<file path="config.mk">
export PLATFORM = ihp-sg13g2
export DESIGN_NAME = multicycle_ctrl
export DESIGN_NICKNAME = d
export VERILOG_FILES = /design/src/rtl/ctrl_pkg.sv /design/src/rtl/instr_decode.sv /design/src/rtl/multicycle_ctrl.sv
export SDC_FILE = /design/constraint.sdc
export NUM_CORES = 1
export LEC_CHECK = 0
export BUFFER_PORTS_ARGS = -buffer_cell sg13g2_buf_2
export CAP_MARGIN = 20
export CORE_MARGIN = 24
export CORE_UTILIZATION = 43
export CTS_CLUSTER_DIAMETER = 80
export DETAILED_ROUTE_END_ITERATION = 7
export PLACE_DENSITY_LB_ADDON = 0.12
export SLEW_MARGIN = 0
export SYNTH_ARGS = -nofsm -noshare
export SYNTH_HDL_FRONTEND = slang
export SYNTH_SLANG_ARGS = --single-unit
</file>
<file path="constraint.sdc">
create_clock -name clk -period 1 [get_ports clk]
set_input_delay 0 -clock clk [delete_from_list [all_inputs] [get_ports clk]]
set_output_delay 0 -clock clk [all_outputs]
set_load 0.05 [all_outputs]
</file>
<file path="src/rtl/ctrl_pkg.sv">
// ctrl_pkg
//   Shared definitions for the multicycle control sequencer: FSM state
//   encodings, MIPS opcode/funct constants and the instruction-class enum
//   produced by instr_decode.
package ctrl_pkg;

    // State encodings are fixed because they are exported on state_dbg.
    localparam logic [2:0] ST_FETCH  = 3'd0;
    localparam logic [2:0] ST_DECODE = 3'd1;
    localparam logic [2:0] ST_EXEC   = 3'd2;
    localparam logic [2:0] ST_MEM    = 3'd3;
    localparam logic [2:0] ST_WB     = 3'd4;
    localparam logic [2:0] ST_HALT   = 3'd5;

    typedef enum logic [2:0] {
        S_FETCH  = ST_FETCH,
        S_DECODE = ST_DECODE,
        S_EXEC   = ST_EXEC,
        S_MEM    = ST_MEM,
        S_WB     = ST_WB,
        S_HALT   = ST_HALT
    } state_e;

    localparam logic [5:0] OP_RTYPE     = 6'h00;
    localparam logic [5:0] OP_IMM_LO    = 6'h08;
    localparam logic [5:0] OP_IMM_HI    = 6'h0F;
    localparam logic [5:0] OP_LW        = 6'h23;
    localparam logic [5:0] OP_SW        = 6'h2B;
    localparam logic [5:0] FN_JR        = 6'h08;
    localparam logic [5:0] FN_MULDIV_LO = 6'h18;
    localparam logic [5:0] FN_MULDIV_HI = 6'h1B;

    typedef enum logic [2:0] {
        CLS_NOWRITE = 3'd0,
        CLS_RWRITE  = 3'd1,
        CLS_IWRITE  = 3'd2,
        CLS_LW      = 3'd3,
        CLS_SW      = 3'd4
    } instr_class_e;

endpackage

</file>
<file path="src/rtl/instr_decode.sv">
// instr_decode
//   Purely combinational classifier for the latched instruction.
//   Ports:
//     ir_i         in  32  instruction register contents
//     cls_o        out     instruction class (instr_class_e)
//     dest_zero_o  out  1  destination register of a writing class is $0
module instr_decode
    import ctrl_pkg::*;
(
    input  logic [31:0]  ir_i,
    output instr_class_e cls_o,
    output logic         dest_zero_o
);

    logic [5:0] opcode;
    logic [5:0] funct;
    logic [4:0] rt;
    logic [4:0] rd;
    logic       unused_fields;

    assign opcode = ir_i[31:26];
    assign funct  = ir_i[5:0];
    assign rt     = ir_i[20:16];
    assign rd     = ir_i[15:11];

    // rs and shamt never influence control flow.
    assign unused_fields = ^{ir_i[25:21], ir_i[10:6]};

    always_comb begin
        cls_o       = CLS_NOWRITE;
        dest_zero_o = 1'b0;
        if (opcode == OP_RTYPE) begin
            // JR and MULT/DIV family produce no GPR write.
            if (!(funct == FN_JR ||
                  (funct >= FN_MULDIV_LO && funct <= FN_MULDIV_HI))) begin
                cls_o       = CLS_RWRITE;
                dest_zero_o = (rd == 5'd0);
            end
        end else if (opcode >= OP_IMM_LO && opcode <= OP_IMM_HI) begin
            cls_o       = CLS_IWRITE;
            dest_zero_o = (rt == 5'd0);
        end else if (opcode == OP_LW) begin
            cls_o       = CLS_LW;
            dest_zero_o = (rt == 5'd0);
        end else if (opcode == OP_SW) begin
            cls_o       = CLS_SW;
        end
    end

endmodule

</file>
<file path="src/rtl/multicycle_ctrl.sv">
// multicycle_ctrl
//   Multicycle control sequencer for the MIPS CPU. Latches one instruction
//   per fetch handshake and walks it through DECODE/EXEC/MEM/WB, stalling on
//   alu_busy (EXEC) and mem_waitrequest (MEM); stops for good on HALT_INSTR.
//
//   state  | meaning
//   FETCH  | instr_ready high, waiting for a transfer
//   DECODE | one-cycle register-file read (rf_active)
//   EXEC   | alu_start on entry, wait for alu_busy low, pick next stage
//   MEM    | mem_read/mem_write held until mem_waitrequest low
//   WB     | one-cycle register write (rf_w_en) and pc_advance
//   HALT   | terminal; only reset leaves
//
//   Ports: clk, reset (async, active low); fetch handshake instr_valid /
//   instr_ready / instruction; ir_out; stall inputs alu_busy,
//   mem_waitrequest; strobes ir_load, rf_active, rf_w_en, rf_reg_dst,
//   wb_sel, alu_start, mem_read, mem_write, pc_advance; halted, state_dbg.
module multicycle_ctrl
    import ctrl_pkg::*;
#(
    parameter logic [31:0] HALT_INSTR = 32'h0000_0008
) (
    input  logic        clk,
    input  logic        reset,
    input  logic        instr_valid,
    output logic        instr_ready,
    input  logic [31:0] instruction,
    output logic [31:0] ir_out,
    input  logic        alu_busy,
    input  logic        mem_waitrequest,
    output logic        ir_load,
    output logic        rf_active,
    output logic        rf_w_en,
    output logic        rf_reg_dst,
    output logic        wb_sel,
    output logic        alu_start,
    output logic        mem_read,
    output logic        mem_write,
    output logic        pc_advance,
    output logic        halted,
    output logic [2:0]  state_dbg
);

    logic [2:0]   state_q, state_d;
    logic [31:0]  ir_q, ir_d;
    // Marks the first EXEC cycle so alu_start fires once even when stalled.
    logic         exec_entry_q, exec_entry_d;
    instr_class_e cls;
    logic         dest_zero;
    logic         writes_gpr;

    instr_decode u_decode (
        .ir_i        (ir_q),
        .cls_o       (cls),
        .dest_zero_o (dest_zero)
    );

    assign writes_gpr = ((cls == CLS_RWRITE) || (cls == CLS_IWRITE)) && !dest_zero;

    always_comb begin
        state_d      = state_q;
        ir_d         = ir_q;
        exec_entry_d = 1'b0;
        instr_ready  = 1'b0;
        ir_load      = 1'b0;
        rf_active    = 1'b0;
        rf_w_en      = 1'b0;
        rf_reg_dst   = 1'b0;
        wb_sel       = 1'b0;
        alu_start    = 1'b0;
        mem_read     = 1'b0;
        mem_write    = 1'b0;
        pc_advance   = 1'b0;
        halted       = 1'b0;

        case (state_q)
            ST_FETCH: begin
                instr_ready = 1'b1;
                if (instr_valid) begin
                    ir_load = 1'b1;
                    ir_d    = instruction;
                    state_d = ST_DECODE;
                end
            end
            ST_DECODE: begin
                rf_active    = 1'b1;
                exec_entry_d = 1'b1;
                state_d      = ST_EXEC;
            end
            ST_EXEC: begin
                alu_start = exec_entry_q;
                if (!alu_busy) begin
                    // Halt check comes first: JR $0 would otherwise decode as no-write.
                    if (ir_q == HALT_INSTR) begin
                        state_d = ST_HALT;
                    end else if ((cls == CLS_LW) || (cls == CLS_SW)) begin
                        state_d = ST_MEM;
                    end else if (writes_gpr) begin
                        state_d = ST_WB;
                    end else begin
                        state_d    = ST_FETCH;
                        pc_advance = 1'b1;
                    end
                end
            end
            ST_MEM: begin
                mem_read  = (cls == CLS_LW);
                mem_write = (cls == CLS_SW);
                if (!mem_waitrequest) begin
                    if ((cls == CLS_LW) && !dest_zero) begin
                        state_d = ST_WB;
                    end else begin
                        state_d    = ST_FETCH;
                        pc_advance = 1'b1;
                    end
                end
            end
            ST_WB: begin
                rf_w_en    = 1'b1;
                pc_advance = 1'b1;
                rf_reg_dst = (cls == CLS_RWRITE);
                wb_sel     = (cls == CLS_LW);
                state_d    = ST_FETCH;
            end
            ST_HALT: begin
                halted = 1'b1;
            end
            default: begin
                state_d = ST_FETCH;
            end
        endcase
    end

    always_ff @(posedge clk or negedge reset) begin
        if (!reset) begin
            state_q      <= ST_FETCH;
            ir_q         <= 32'd0;
            exec_entry_q <= 1'b0;
        end else begin
            state_q      <= state_d;
            ir_q         <= ir_d;
            exec_entry_q <= exec_entry_d;
        end
    end

    assign ir_out    = ir_q;
    assign state_dbg = state_q;

endmodule

</file>
==> metrics.log, run 1 <==
INFO  metric crit_path_end_kind = output pin
INFO  metric dr_total_vias = 1,787
INFO  metric post_route_cells_drive_above_1_share = 47.9%
INFO  metric drt_first_iter_violations = 97
INFO  metric synth_compound_area_share = 4.62%
INFO  metric synthCells = 139
INFO  metric critPathMaxFanout = 2
INFO  metric post_dp_cell_area = 0.00426 mm^2
INFO  metric min_period = 1.28 ns
INFO  metric fp.dieArea = 0.0175 mm^2
INFO  metric startpoint_type = flop
INFO  metric max_clock_freq = 0.779 GHz
INFO  metric gp_routability_congestion = 0.558
INFO  metric leakage = 135 nW
INFO  metric drv_slew = 0
INFO  metric critPathArrivalTime = 1.28 ns
INFO  metric worst_pin_slew = 0.235 ns
INFO  metric die_w = 132 um
INFO  metric drtAntennaViolNets = 0
INFO  metric remaining_overflow_grt = 0
INFO  metric worst_min_delay_path_class = in -> reg
INFO  metric failed_checks = negative setup slack
INFO  metric slowest_delay = 0.21 ns
INFO  metric wire_length_of_the_first_global_routing_pass = 13.2 mm
INFO  metric cts.clk_slew.worst_paths = 0.04 ns
INFO  metric cp-endpoint = pc_advance
INFO  metric initial_core_util = 46.0%
INFO  metric hpwl = 6.48 mm
INFO  metric detail_route.first_pass.iterations = 4
INFO  metric io_buffers = 82
INFO  metric stdcell_area = 0.00547 mm^2
INFO  metric hold_viol = 0
INFO  metric rr_startpoint = ir_out[11]$_DFFE_PN0P_
INFO  metric synth.net_count = 176
INFO  metric crit_chain = nor4_2, nand4_1, or4_1, nor2b_2, buf_1, nand2_1, o21ai_1, buf_4
INFO  metric layout.cells.most_common_list = buf_2, buf_1, mux2_1, dlygate4sd3_1, dfrbpq_2
INFO  metric report.final.setup_viol = 8
INFO  metric postSynthRegisterBits = 36
INFO  metric synth_top_area_share = 57.5%
INFO  metric cts_root_buf = buf_4
INFO  metric worst-r2r-setup-slack = -0.23 ns
INFO  metric antenna_cells = 0
INFO  metric tritoncts.num_buffers = 9
INFO  metric fin_worst_skew = 0.00474 ns
INFO  metric number_of_global_route_vias_before_repair = 1,876
INFO  metric totalPowerFinal = 0.00830 W
INFO  metric row_count = 21
INFO  metric synth_cell_types = 28
INFO  metric clk-insertion-delay-late = 0.22 ns
INFO  metric cts_sinks = 36
INFO  metric power-per-cell-area = 1520 mW/mm^2
INFO  metric post_route_drc = 0
INFO  metric unrepaired_setup_endpoints_after_global_routing = yes
INFO  metric area_delta_synth_final = 78.4%
INFO  metric fanout_violations = 0
INFO  metric synth_comb_area_leader = multiplexers
INFO  metric tapcell.inserted = 0
INFO  metric ctsHtreeMaxLevel = 3
INFO  metric largest_net_degree_at_the_start_of_global_routing = 9
INFO  metric layout.cells.most_common = buf_2
INFO  metric timing_worst_setup_path_type = reg -> out
INFO  metric worst-r2r-cell-count = 7
INFO  metric num_io_pins = 83
INFO  metric outcome = complete, but fails checks
INFO  metric fin_nets = 369
INFO  metric cts.path.max_buffers = 2
INFO  metric period_share = 128%
INFO  metric synth_area = 0.00306 mm^2
INFO  metric final_critical_path_setup_slack = -0.284 ns
INFO  metric xor_xnor_fraction_of_synth_area = 0%
INFO  metric tritoncts = built
INFO  metric drt-total-wl = 9.55 mm
INFO  metric max-slew-margin-rel = 90.6%
INFO  metric grt_use_total = 6.88%
INFO  metric wire_per_inst = 28.4 um
INFO  metric synth_top_cell_by_area = dfrbpq_1
INFO  metric yosysSeqAreaShare = 57.5%
INFO  metric max_cap_viols = 0
INFO  metric die_height = 132 um
INFO  metric grt_antenna_before_repair = 0
INFO  metric crit_path_top_delay_cell = or4_1
INFO  metric crit_path_start = ir_out[11]$_DFFE_PN0P_
INFO  metric critical_path_required = 1.00 ns
INFO  metric yosysWarnings = 1
INFO  metric avgSynthCellArea = 22.0 um^2
INFO  metric hold_ws = 0.0558 ns
INFO  metric ir_worst_vdd = 11.2 mV
INFO  metric avgViaCountPerCell = 5.32
INFO  metric synth_top_cells_by_area = dfrbpq_1, mux2_1, nor4_2
INFO  metric core-area = 0.00667 mm^2
INFO  metric post_place_setup_slack = -0.139 ns
INFO  metric timing.rr.end = state_dbg[0]$_DFFE_PN0P_
INFO  metric synth_mux_area_share = 18.9%
INFO  metric synth-simple-area-share = 16.3%
cells by family (layout without fill, tap and decap cells):
logic type      after synthesis  count (layout)
simple gates                 47              47
flops                        36              36
buf+inv                      10             207
mux                          32              32
compound gates               14              14
where the power goes:
part	internal, W	switching [W]
registers	0.00302	0.000309
logic	0.00181	0.00244
clock network	0.000364	0.000353
worst max-delay path, delay by kind of cell (launching register included):
family	cells	cell delay (ns)
buffers and inverters	2	0.18
DFF	1	0.19
and+or+nand+nor	5	0.61
AOI/OAI and AO/OA	1	0.06
cells in the mapped netlist (all sizes together):
library cell	number
nor2b	2
and2	3
nor4	5
nor2	8
nor3	9
and4	1
and3	2
nand2	7
inv	6
o21ai	6
a22oi	1
mux2	32
or4	1
nand2b	3
nand3b	1
a21oi	4
a221oi	1
nand4	3
a21o	2
dfrbpq	36
buf	4
or2	2
registers in the layout, indices dropped and copies added, names as in the netlist:
register	flops
state_dbg	3
exec_entry_q	1
ir_out	32
per-layer routing:
layer / track usage, % / vias up / wire length, um / share of wire [%]
Metal5: 0 / - / 0 / 0
Metal2: 17.2 / 827 / 5340 / 56
Metal1: - / 923 / - / -
Metal4: 0.210 / 0 / 200 / 2.1
Metal3: 10.9 / 37 / 4010 / 42
worst min path at each step:
stage / from / end / slack, ns / cells after the start
after global routing: alu_busy / state_dbg[2]$_DFFE_PN0P_ / 0.05 / 3
after floorplan: reset / exec_entry_q$_DFF_PN0_ / 0.1 / 0
final: alu_busy / state_dbg[2]$_DFFE_PN0P_ / 0.06 / 3
after global placement: instruction[5] / ir_out[5]$_DFFE_PN0P_ / 0.19 / 2
after CTS: alu_busy / state_dbg[2]$_DFFE_PN0P_ / 0.03 / 3
after detailed placement: instruction[6] / ir_out[6]$_DFFE_PN0P_ / 0.20 / 2
what timing repair did:
| item | CTS | global route |
|---|---|---|
| endpoints found under the setup margin | 11 | 27 |
| endpoints found under the hold margin | 32 | 0 |
| hold buffers | 32 | 0 |
| setup buffers | 14 | 8 |
| pin swaps | 15 | 14 |
| resized for setup | 24 | 25 |
final cells by class:
type / count / area, um^2
Inverter: 6 / 49.0
Multi-Input combinational cell: 93 / 1300
Clock inverter: 4 / 21.8
Sequential cell: 36 / 1820
Clock buffer: 11 / 145
Timing Repair Buffer: 186 / 2130
Fill cell: 239 / 1200
through the flow:
stage	std cells	setup TNS, ns	util (%)
final	336	-1.16	82.0
after floorplan	139	-7.27	-
after CTS	330	-1.37	78.1
after global routing	336	-2.28	82.0
after detailed placement	270	-0.290	63.9
after global placement	270	-0.175	63.9
Power figures use the tool's default switching activity.
==> run 2, diff against run 1 <==
--- a/config.mk
+++ b/config.mk
@@ -7,2 +7,3 @@
 export LEC_CHECK = 0
+export ABC_AREA = 0
 export BUFFER_PORTS_ARGS = -buffer_cell sg13g2_buf_2
@@ -10,3 +11,4 @@
 export CORE_MARGIN = 24
-export CORE_UTILIZATION = 43
+export CORE_UTILIZATION = 44
+export CTS_BUF_LIST = sg13g2_buf_2 sg13g2_buf_4 sg13g2_buf_8
 export CTS_CLUSTER_DIAMETER = 80
==> constraint.sdc (replaced) <==
create_clock -name clk -period 1 [get_ports clk]
set_input_delay 0.2 -clock clk [delete_from_list [all_inputs] [get_ports clk]]
set_output_delay 0.2 -clock clk [all_outputs]
set_load 0.05 [all_outputs]
==> run 2 against run 1 <==
Net effect:
- the flow still finishes with violations (negative setup slack)
- maximum frequency is 9.4% lower
- core utilization is 4.6 points lower
- worst hold slack improved by 0.11 ns
- combinational power barely moved
- count of clock-buffer cells in the layout stayed put
- sequential power barely moved
- routed wire length fell by 7.2%
- register-to-register slack improved by 0.04 ns
==> metrics.log, run 2 (same netlist as run 1, synthesis figures left out) <==
INFO  metric outcome = complete, but fails checks
INFO  metric failed_checks = negative setup slack
INFO  metric slowest_delay = 0.19 ns (-0.02 ns)
INFO  metric min_period = 1.42 ns (+0.134 ns)
INFO  metric io_buffers = 82 (unchanged)
INFO  metric post_dp_cell_area = 0.00437 mm^2 (+2.5%)
INFO  metric row_count = 21 (unchanged)
INFO  metric critPathArrivalTime = 1.22 ns (-0.06 ns)
INFO  metric crit_chain = nor4_2, nand4_1, or4_1, nor2b_2, nand2_1, o21ai_1, buf_4
INFO  metric crit_path_top_delay_cell = dfrbpq_2
INFO  metric max_cap_viols = 0 (unchanged)
INFO  metric layout.cells.most_common_list = buf_2, buf_1, mux2_1, dfrbpq_2, buf_8
INFO  metric startpoint_type = flop
INFO  metric drt_first_iter_violations = 67 (-31%)
INFO  metric crit_path_end_kind = output pin
INFO  metric max_clock_freq = 0.705 GHz (-9.4%)
INFO  metric metal3_wirelength = 3.68 mm (-8.3%)
INFO  metric num_io_pins = 83 (unchanged)
INFO  metric die_w = 131 um (-0.73%)
INFO  metric post_route_cells_drive_above_1_share = 55.0% (+7.0 points)
INFO  metric critical_path_required = 0.80 ns (-0.20 ns)
INFO  metric worst_pin_slew = 0.254 ns (+0.0189 ns)
INFO  metric dr_total_vias = 1,694 (-5.2%)
INFO  metric tritoncts = built
INFO  metric drt-total-wl = 8.86 mm (-7.2%)
INFO  metric wire_per_inst = 28.3 um (-0.42%)
INFO  metric worst_min_delay_path_class = in -> reg
INFO  metric tapcell.inserted = 0 (unchanged)
INFO  metric fanout_violations = 0 (unchanged)
INFO  metric stdcell_area = 0.00510 mm^2 (-6.7%)
INFO  metric area_delta_synth_final = 66.5%
INFO  metric timing.critical_path.max_delay_family = simple AND/OR/NAND/NOR gates
INFO  metric unrepaired_setup_endpoints_after_global_routing = yes
INFO  metric hold_viol = 0 (unchanged)
INFO  metric fin_worst_skew = 0.00329 ns (-0.00145 ns)
INFO  metric routed-wl-metal4 = 306 um (+53%)
INFO  metric post_route_drc = 0 (unchanged)
INFO  metric antenna_cells = 0 (unchanged)
INFO  metric totalPowerFinal = 0.00830 W (about the same)
INFO  metric leakage = 145 nW (+7.3%)
INFO  metric cts_sinks = 36 (unchanged)
INFO  metric gp_routability_congestion = 0.553 (-0.90%)
INFO  metric path_buf_inv = 1 (-1)
INFO  metric cts.clk_slew.worst_paths = 0.04 ns (about the same)
INFO  metric core-area = 0.00659 mm^2 (-1.1%)
INFO  metric avgViaCountPerCell = 5.41 (+1.8%)
INFO  metric largest_net_degree_at_the_start_of_global_routing = 9 (unchanged)
INFO  metric final_critical_path_setup_slack = -0.418 ns (-0.134 ns)
INFO  metric wire_length_of_the_first_global_routing_pass = 13.0 mm (-2.2%)
INFO  metric critPathMaxFanout = 2 (unchanged)
INFO  metric cts_root_buf = buf_4
INFO  metric power-per-cell-area = 1630 mW/mm^2 (+7.2%)
INFO  metric tritoncts.num_buffers = 9 (unchanged)
INFO  metric die_height = 131 um (-0.73%)
INFO  metric timing_worst_setup_path_type = reg -> out
INFO  metric drtAntennaViolNets = 0 (unchanged)
INFO  metric clk-insertion-delay-late = 0.22 ns (about the same)
INFO  metric drv_slew = 0 (unchanged)
INFO  metric initial_core_util = 46.5% (+0.53 points)
INFO  metric grt_antenna_before_repair = 0 (unchanged)
INFO  metric ctsHtreeMaxLevel = 3 (unchanged)
INFO  metric wl_metal2 = 4.87 mm (-8.7%)
INFO  metric detail_route.first_pass.iterations = 4 (unchanged)
INFO  metric layout.cells.most_common = buf_2
INFO  metric fin_nets = 346 (-6.2%)
INFO  metric remaining_overflow_grt = 0 (unchanged)
INFO  metric period_share = 142% (+13 points)
INFO  metric max-slew-margin-rel = 89.9% (-0.75 points)
INFO  metric report.final.setup_viol = 46 (+38)
INFO  metric largest_register_ff_count = 32 (unchanged)
INFO  metric fp.dieArea = 0.0173 mm^2 (-1.5%)
INFO  metric cts.path.max_buffers = 2 (unchanged)
INFO  metric grt_use_total = 6.95% (+0.063 points)
INFO  metric ir_worst_vdd = 17.2 mV (+54%)
INFO  metric hpwl = 6.71 mm (+3.4%)
INFO  metric number_of_global_route_vias_before_repair = 1,794 (-4.4%)
[run 2: changes by cell type in the layout (fill, tap and decap cells not counted), moves of 2 or more]
| cell | change |
|---|---|
| dlygate4sd3_1 | -32 |
| buf_8 | +10 |
| buf_16 | -2 |
| inv_4 | +2 |
[run 2: stage by stage]
step,setup TNS [ns],hold slack [ns],utilization (%),instances,setup WS [ns]
2_1_floorplan,-9.15,0.297,-,139,-0.330
3_3_place_gp,-0.683,0.273,66.3,279,-0.234
3_5_place_dp,-0.835,0.273,66.3,279,-0.240
4_1_cts,-2.18,0.157,74.3,307,-0.427
5_1_grt,-8.29,0.138,77.4,313,-0.510
6_report,-5.93,0.168,77.4,313,-0.418
[run 2: final timing paths]
kind | start | end | slack (ns) | depth (start not counted)
worst max-delay path | ir_out[10]$_DFFE_PN0P_ | pc_advance | -0.42 | 7
worst min-delay path | instruction[12] | ir_out[12]$_DFFE_PN0P_ | 0.17 | 2
worst max register to register | ir_out[10]$_DFFE_PN0P_ | state_dbg[0]$_DFFE_PN0P_ | -0.19 | 7
worst min register to register | state_dbg[2]$_DFFE_PN0P_ | state_dbg[1]$_DFFE_PN0P_ | 0.36 | 2
max in group asynchronous | reset | ir_out[20]$_DFFE_PN0P_ | 0.49 | 2
min in group asynchronous | reset | ir_out[17]$_DFFE_PN0P_ | 0.19 | 1
[run 2: routing by layer]
metal	share of wire (%)	up-vias	track usage [%]
Metal2	55	765	18.1
Metal4	3.5	0	0.132
Metal1	-	881	-
Metal3	42	48	10.5
Metal5	0	-	0
[run 2: where the power goes]
part | internal (W) | switching (W)
logic | 0.00183 | 0.00242
registers | 0.00302 | 0.000296
clock network | 0.000380 | 0.000353
[run 2: layout make-up]
class                           instances  area [um^2]
Clock buffer                           11          149
Clock inverter                          4         21.8
Fill cell                             265         1490
Inverter                                6         58.1
Multi-Input combinational cell         93         1290
Sequential cell                        36         1820
Timing Repair Buffer                  163         1760
[run 2: timing repair]
action	4_1_cts	5_1_grt
setup endpoints to repair	14	48
pin swaps	21	10
gates resized for setup	38	19
setup buffers	15	7
hold buffers	0	0
==> run 3, diff against run 2 <==
--- a/config.mk
+++ b/config.mk
@@ -15,2 +15,3 @@
 export DETAILED_ROUTE_END_ITERATION = 7
+export GPL_TIMING_DRIVEN = 0
 export PLACE_DENSITY_LB_ADDON = 0.12
==> constraint.sdc (replaced) <==
create_clock -name clk -period 1 [get_ports clk]
set_input_delay 0 -clock clk [delete_from_list [all_inputs] [get_ports clk]]
set_output_delay 0 -clock clk [all_outputs]
set_load 0.05 [all_outputs]
==> run 3 against run 2 <==
Net effect:
- the run still ends with negative setup slack unresolved
- die area unchanged
- via count is 6.7% higher
- global-route usage is 0.13 points higher
==> metrics.log, run 3 (same netlist as run 1, synthesis figures left out) <==
INFO  metric outcome = complete, but fails checks
INFO  metric failed_checks = negative setup slack
INFO  metric crit_path_end_kind = output pin
INFO  metric number_of_global_route_vias_before_repair = 1,772 (-1.2%)
INFO  metric drv_slew = 0 (unchanged)
INFO  metric row_count = 21 (unchanged)
INFO  metric postLayoutCoreUtil = 84.0% (+6.6 points)
INFO  metric drtAntennaViolNets = 0 (unchanged)
INFO  metric max-slew-margin-rel = 89.5% (-0.38 points)
INFO  metric cts.path.max_buffers = 2 (unchanged)
INFO  metric stdcell_count = 325 (+3.8%)
INFO  metric wire_length_of_the_first_global_routing_pass = 13.1 mm (+1.2%)
INFO  metric post_route_drc = 0 (unchanged)
INFO  metric detail_route.first_pass.iterations = 4 (unchanged)
INFO  metric remaining_overflow_grt = 0 (unchanged)
INFO  metric hold_ws = 0.0508 ns (-0.117 ns)
INFO  metric gp_routability_congestion = 0.545 (-1.4%)
INFO  metric cts_sinks = 36 (unchanged)
INFO  metric dr_total_vias = 1,807 (+6.7%)
INFO  metric tritoncts = built
INFO  metric layout.cells.most_common_list = buf_2, buf_1, mux2_1, dlygate4sd3_1, dfrbpq_2
INFO  metric max_cap_viols = 0 (unchanged)
INFO  metric totalPowerFinal = 0.00837 W (+0.86%)
INFO  metric tritoncts.num_buffers = 9 (unchanged)
INFO  metric leakage = 134 nW (-7.6%)
INFO  metric period_share = 130% (-11 points)
INFO  metric largest_net_degree_at_the_start_of_global_routing = 9 (unchanged)
INFO  metric drt_first_iter_violations = 164 (+140%)
INFO  metric metal3_usage_in_global_routing = 10.8% (+0.33 points)
INFO  metric grt_antenna_before_repair = 0 (unchanged)
INFO  metric critical_path_required = 1.00 ns (+0.20 ns)
INFO  metric die_w = 131 um (unchanged)
INFO  metric avgViaCountPerCell = 5.56 (+2.7%)
INFO  metric fin_nets = 357 (+3.2%)
INFO  metric wire_per_inst = 30.1 um (+6.2%)
INFO  metric max_clock_freq = 0.767 GHz (+8.8%)
INFO  metric cts.clk_slew.worst_paths = 0.04 ns (about the same)
INFO  metric fanout_violations = 0 (unchanged)
INFO  metric io_buffers = 82 (unchanged)
INFO  metric post_route_cells_drive_above_1_share = 52.0% (-3.0 points)
INFO  metric min_period = 1.30 ns (-0.115 ns)
INFO  metric fin_setup_tns = -3.50 ns (+2.43 ns)
INFO  metric global_route.usage.metal2 = 18.4% (+0.32 points)
INFO  metric worst_min_delay_path_class = in -> reg
INFO  metric die_height = 131 um (unchanged)
INFO  metric ir_worst_vdd = 10.7 mV (-38%)
INFO  metric antenna_cells = 0 (unchanged)
INFO  metric metal3_wirelength = 4.06 mm (+10%)
INFO  metric critPathArrivalTime = 1.30 ns (+0.08 ns)
INFO  metric ctsHtreeMaxLevel = 3 (unchanged)
INFO  metric power-per-cell-area = 1510 mW/mm^2 (-7.0%)
INFO  metric final_critical_path_setup_slack = -0.303 ns (+0.115 ns)
INFO  metric initial_core_util = 46.5% (unchanged)
INFO  metric report.final.setup_viol = 35 (-24%)
INFO  metric area_delta_synth_final = 80.6%
INFO  metric largest_register_ff_count = 32 (unchanged)
INFO  metric core-area = 0.00659 mm^2 (unchanged)
INFO  metric fp.dieArea = 0.0173 mm^2 (unchanged)
INFO  metric fin_worst_skew = 0.00940 ns (+0.00611 ns)
INFO  metric startpoint_type = flop
INFO  metric placed_cells = 230 (-18%)
INFO  metric grt_use_total = 7.08% (+0.13 points)
INFO  metric cts_root_buf = buf_4
INFO  metric hpwl = 6.29 mm (-6.2%)
INFO  metric unrepaired_setup_endpoints_after_global_routing = yes
INFO  metric worst_pin_slew = 0.263 ns (+0.00962 ns)
INFO  metric layout.cells.most_common = buf_2
INFO  metric routed-wl-metal4 = 374 um (+22%)
INFO  metric critPathMaxFanout = 3 (+1)
INFO  metric wl_metal2 = 5.33 mm (+9.5%)
INFO  metric tapcell.inserted = 0 (unchanged)
INFO  metric drt-total-wl = 9.77 mm (+10%)
INFO  metric timing_worst_setup_path_type = reg -> out
INFO  metric hold_viol = 0 (unchanged)
INFO  metric metal4_usage = 0% (-0.13 points)
INFO  metric grt_most_used_layer = Metal2
INFO  metric num_io_pins = 83 (unchanged)
INFO  metric clk-insertion-delay-late = 0.23 ns (about the same)
[run 3: cell count changes in the layout (fill, tap and decap cells not counted), moves of 2 or more]
| cell | change |
|---|---|
| dlygate4sd3_1 | +32 |
| inv_1 | +2 |
| buf_1 | -19 |
| buf_8 | -5 |
| buf_16 | +4 |
[run 3: metal layers]
| metal | share of wire (%) | up-vias |
|---|---|---|
| Metal4 | 3.8 | 0 |
| Metal3 | 42 | 67 |
| Metal1 | - | 896 |
| Metal5 | 0 | - |
| Metal2 | 55 | 844 |
[run 3: cell type report]
class / count / area (um^2)
inverters: 6 / 39.9
clock buffers: 12 / 158
plain buffers: 3 / 114
flip-flops and latches: 36 / 1820
repair buffers: 171 / 2080
multi-input cells: 93 / 1300
fillers: 206 / 1060
clock inverters: 4 / 21.8
[run 3: worst paths after layout]
kind,cells after the start,to,slack (ns),start
max,8,pc_advance,-0.30,ir_out[28]$_DFFE_PN0P_
min,3,state_dbg[2]$_DFFE_PN0P_,0.05,alu_busy
max reg2reg,8,state_dbg[2]$_DFFE_PN0P_,-0.29,ir_out[28]$_DFFE_PN0P_
min reg2reg,1,ir_out[9]$_DFFE_PN0P_,0.34,ir_out[9]$_DFFE_PN0P_
max in group asynchronous,3,ir_out[16]$_DFFE_PN0P_,0.48,reset
min in group asynchronous,2,ir_out[15]$_DFFE_PN0P_,0.17,reset
[run 3: what timing repair did]
action,CTS,global route
hold buffers,32,0
pin swaps,16,20
setup buffers,22,30
endpoints found under the setup margin,45,46
resized for setup,46,23
hold endpoints to repair,32,0
[run 3: power by group]
group	total [W]	internal (W)	switching, W
combinational	0.00414	0.00184	0.00230
clock	0.000771	0.000399	0.000371
sequential	0.00347	0.00302	0.000441
total	0.00837	0.00526	0.00311
[run 3: per-stage QoR]
stage	cell area, um^2	setup slack, ns
after floorplan	3180	-0.233
after global placement	3930	-0.161
after detailed placement	3990	-0.401
after CTS	5230	-0.244
after global routing	5530	-0.358
final	5530	-0.303
[run 3: critical path, cell delays in order, from the launching register on]
cell and delay (ns):
dfrbpq_2 0.20, nand3b_1 0.19, buf_1 0.12, nor4_2 0.14, buf_1 0.12, nand2_1 0.05
a21oi_1 0.08, o21ai_1 0.07, buf_4 0.12
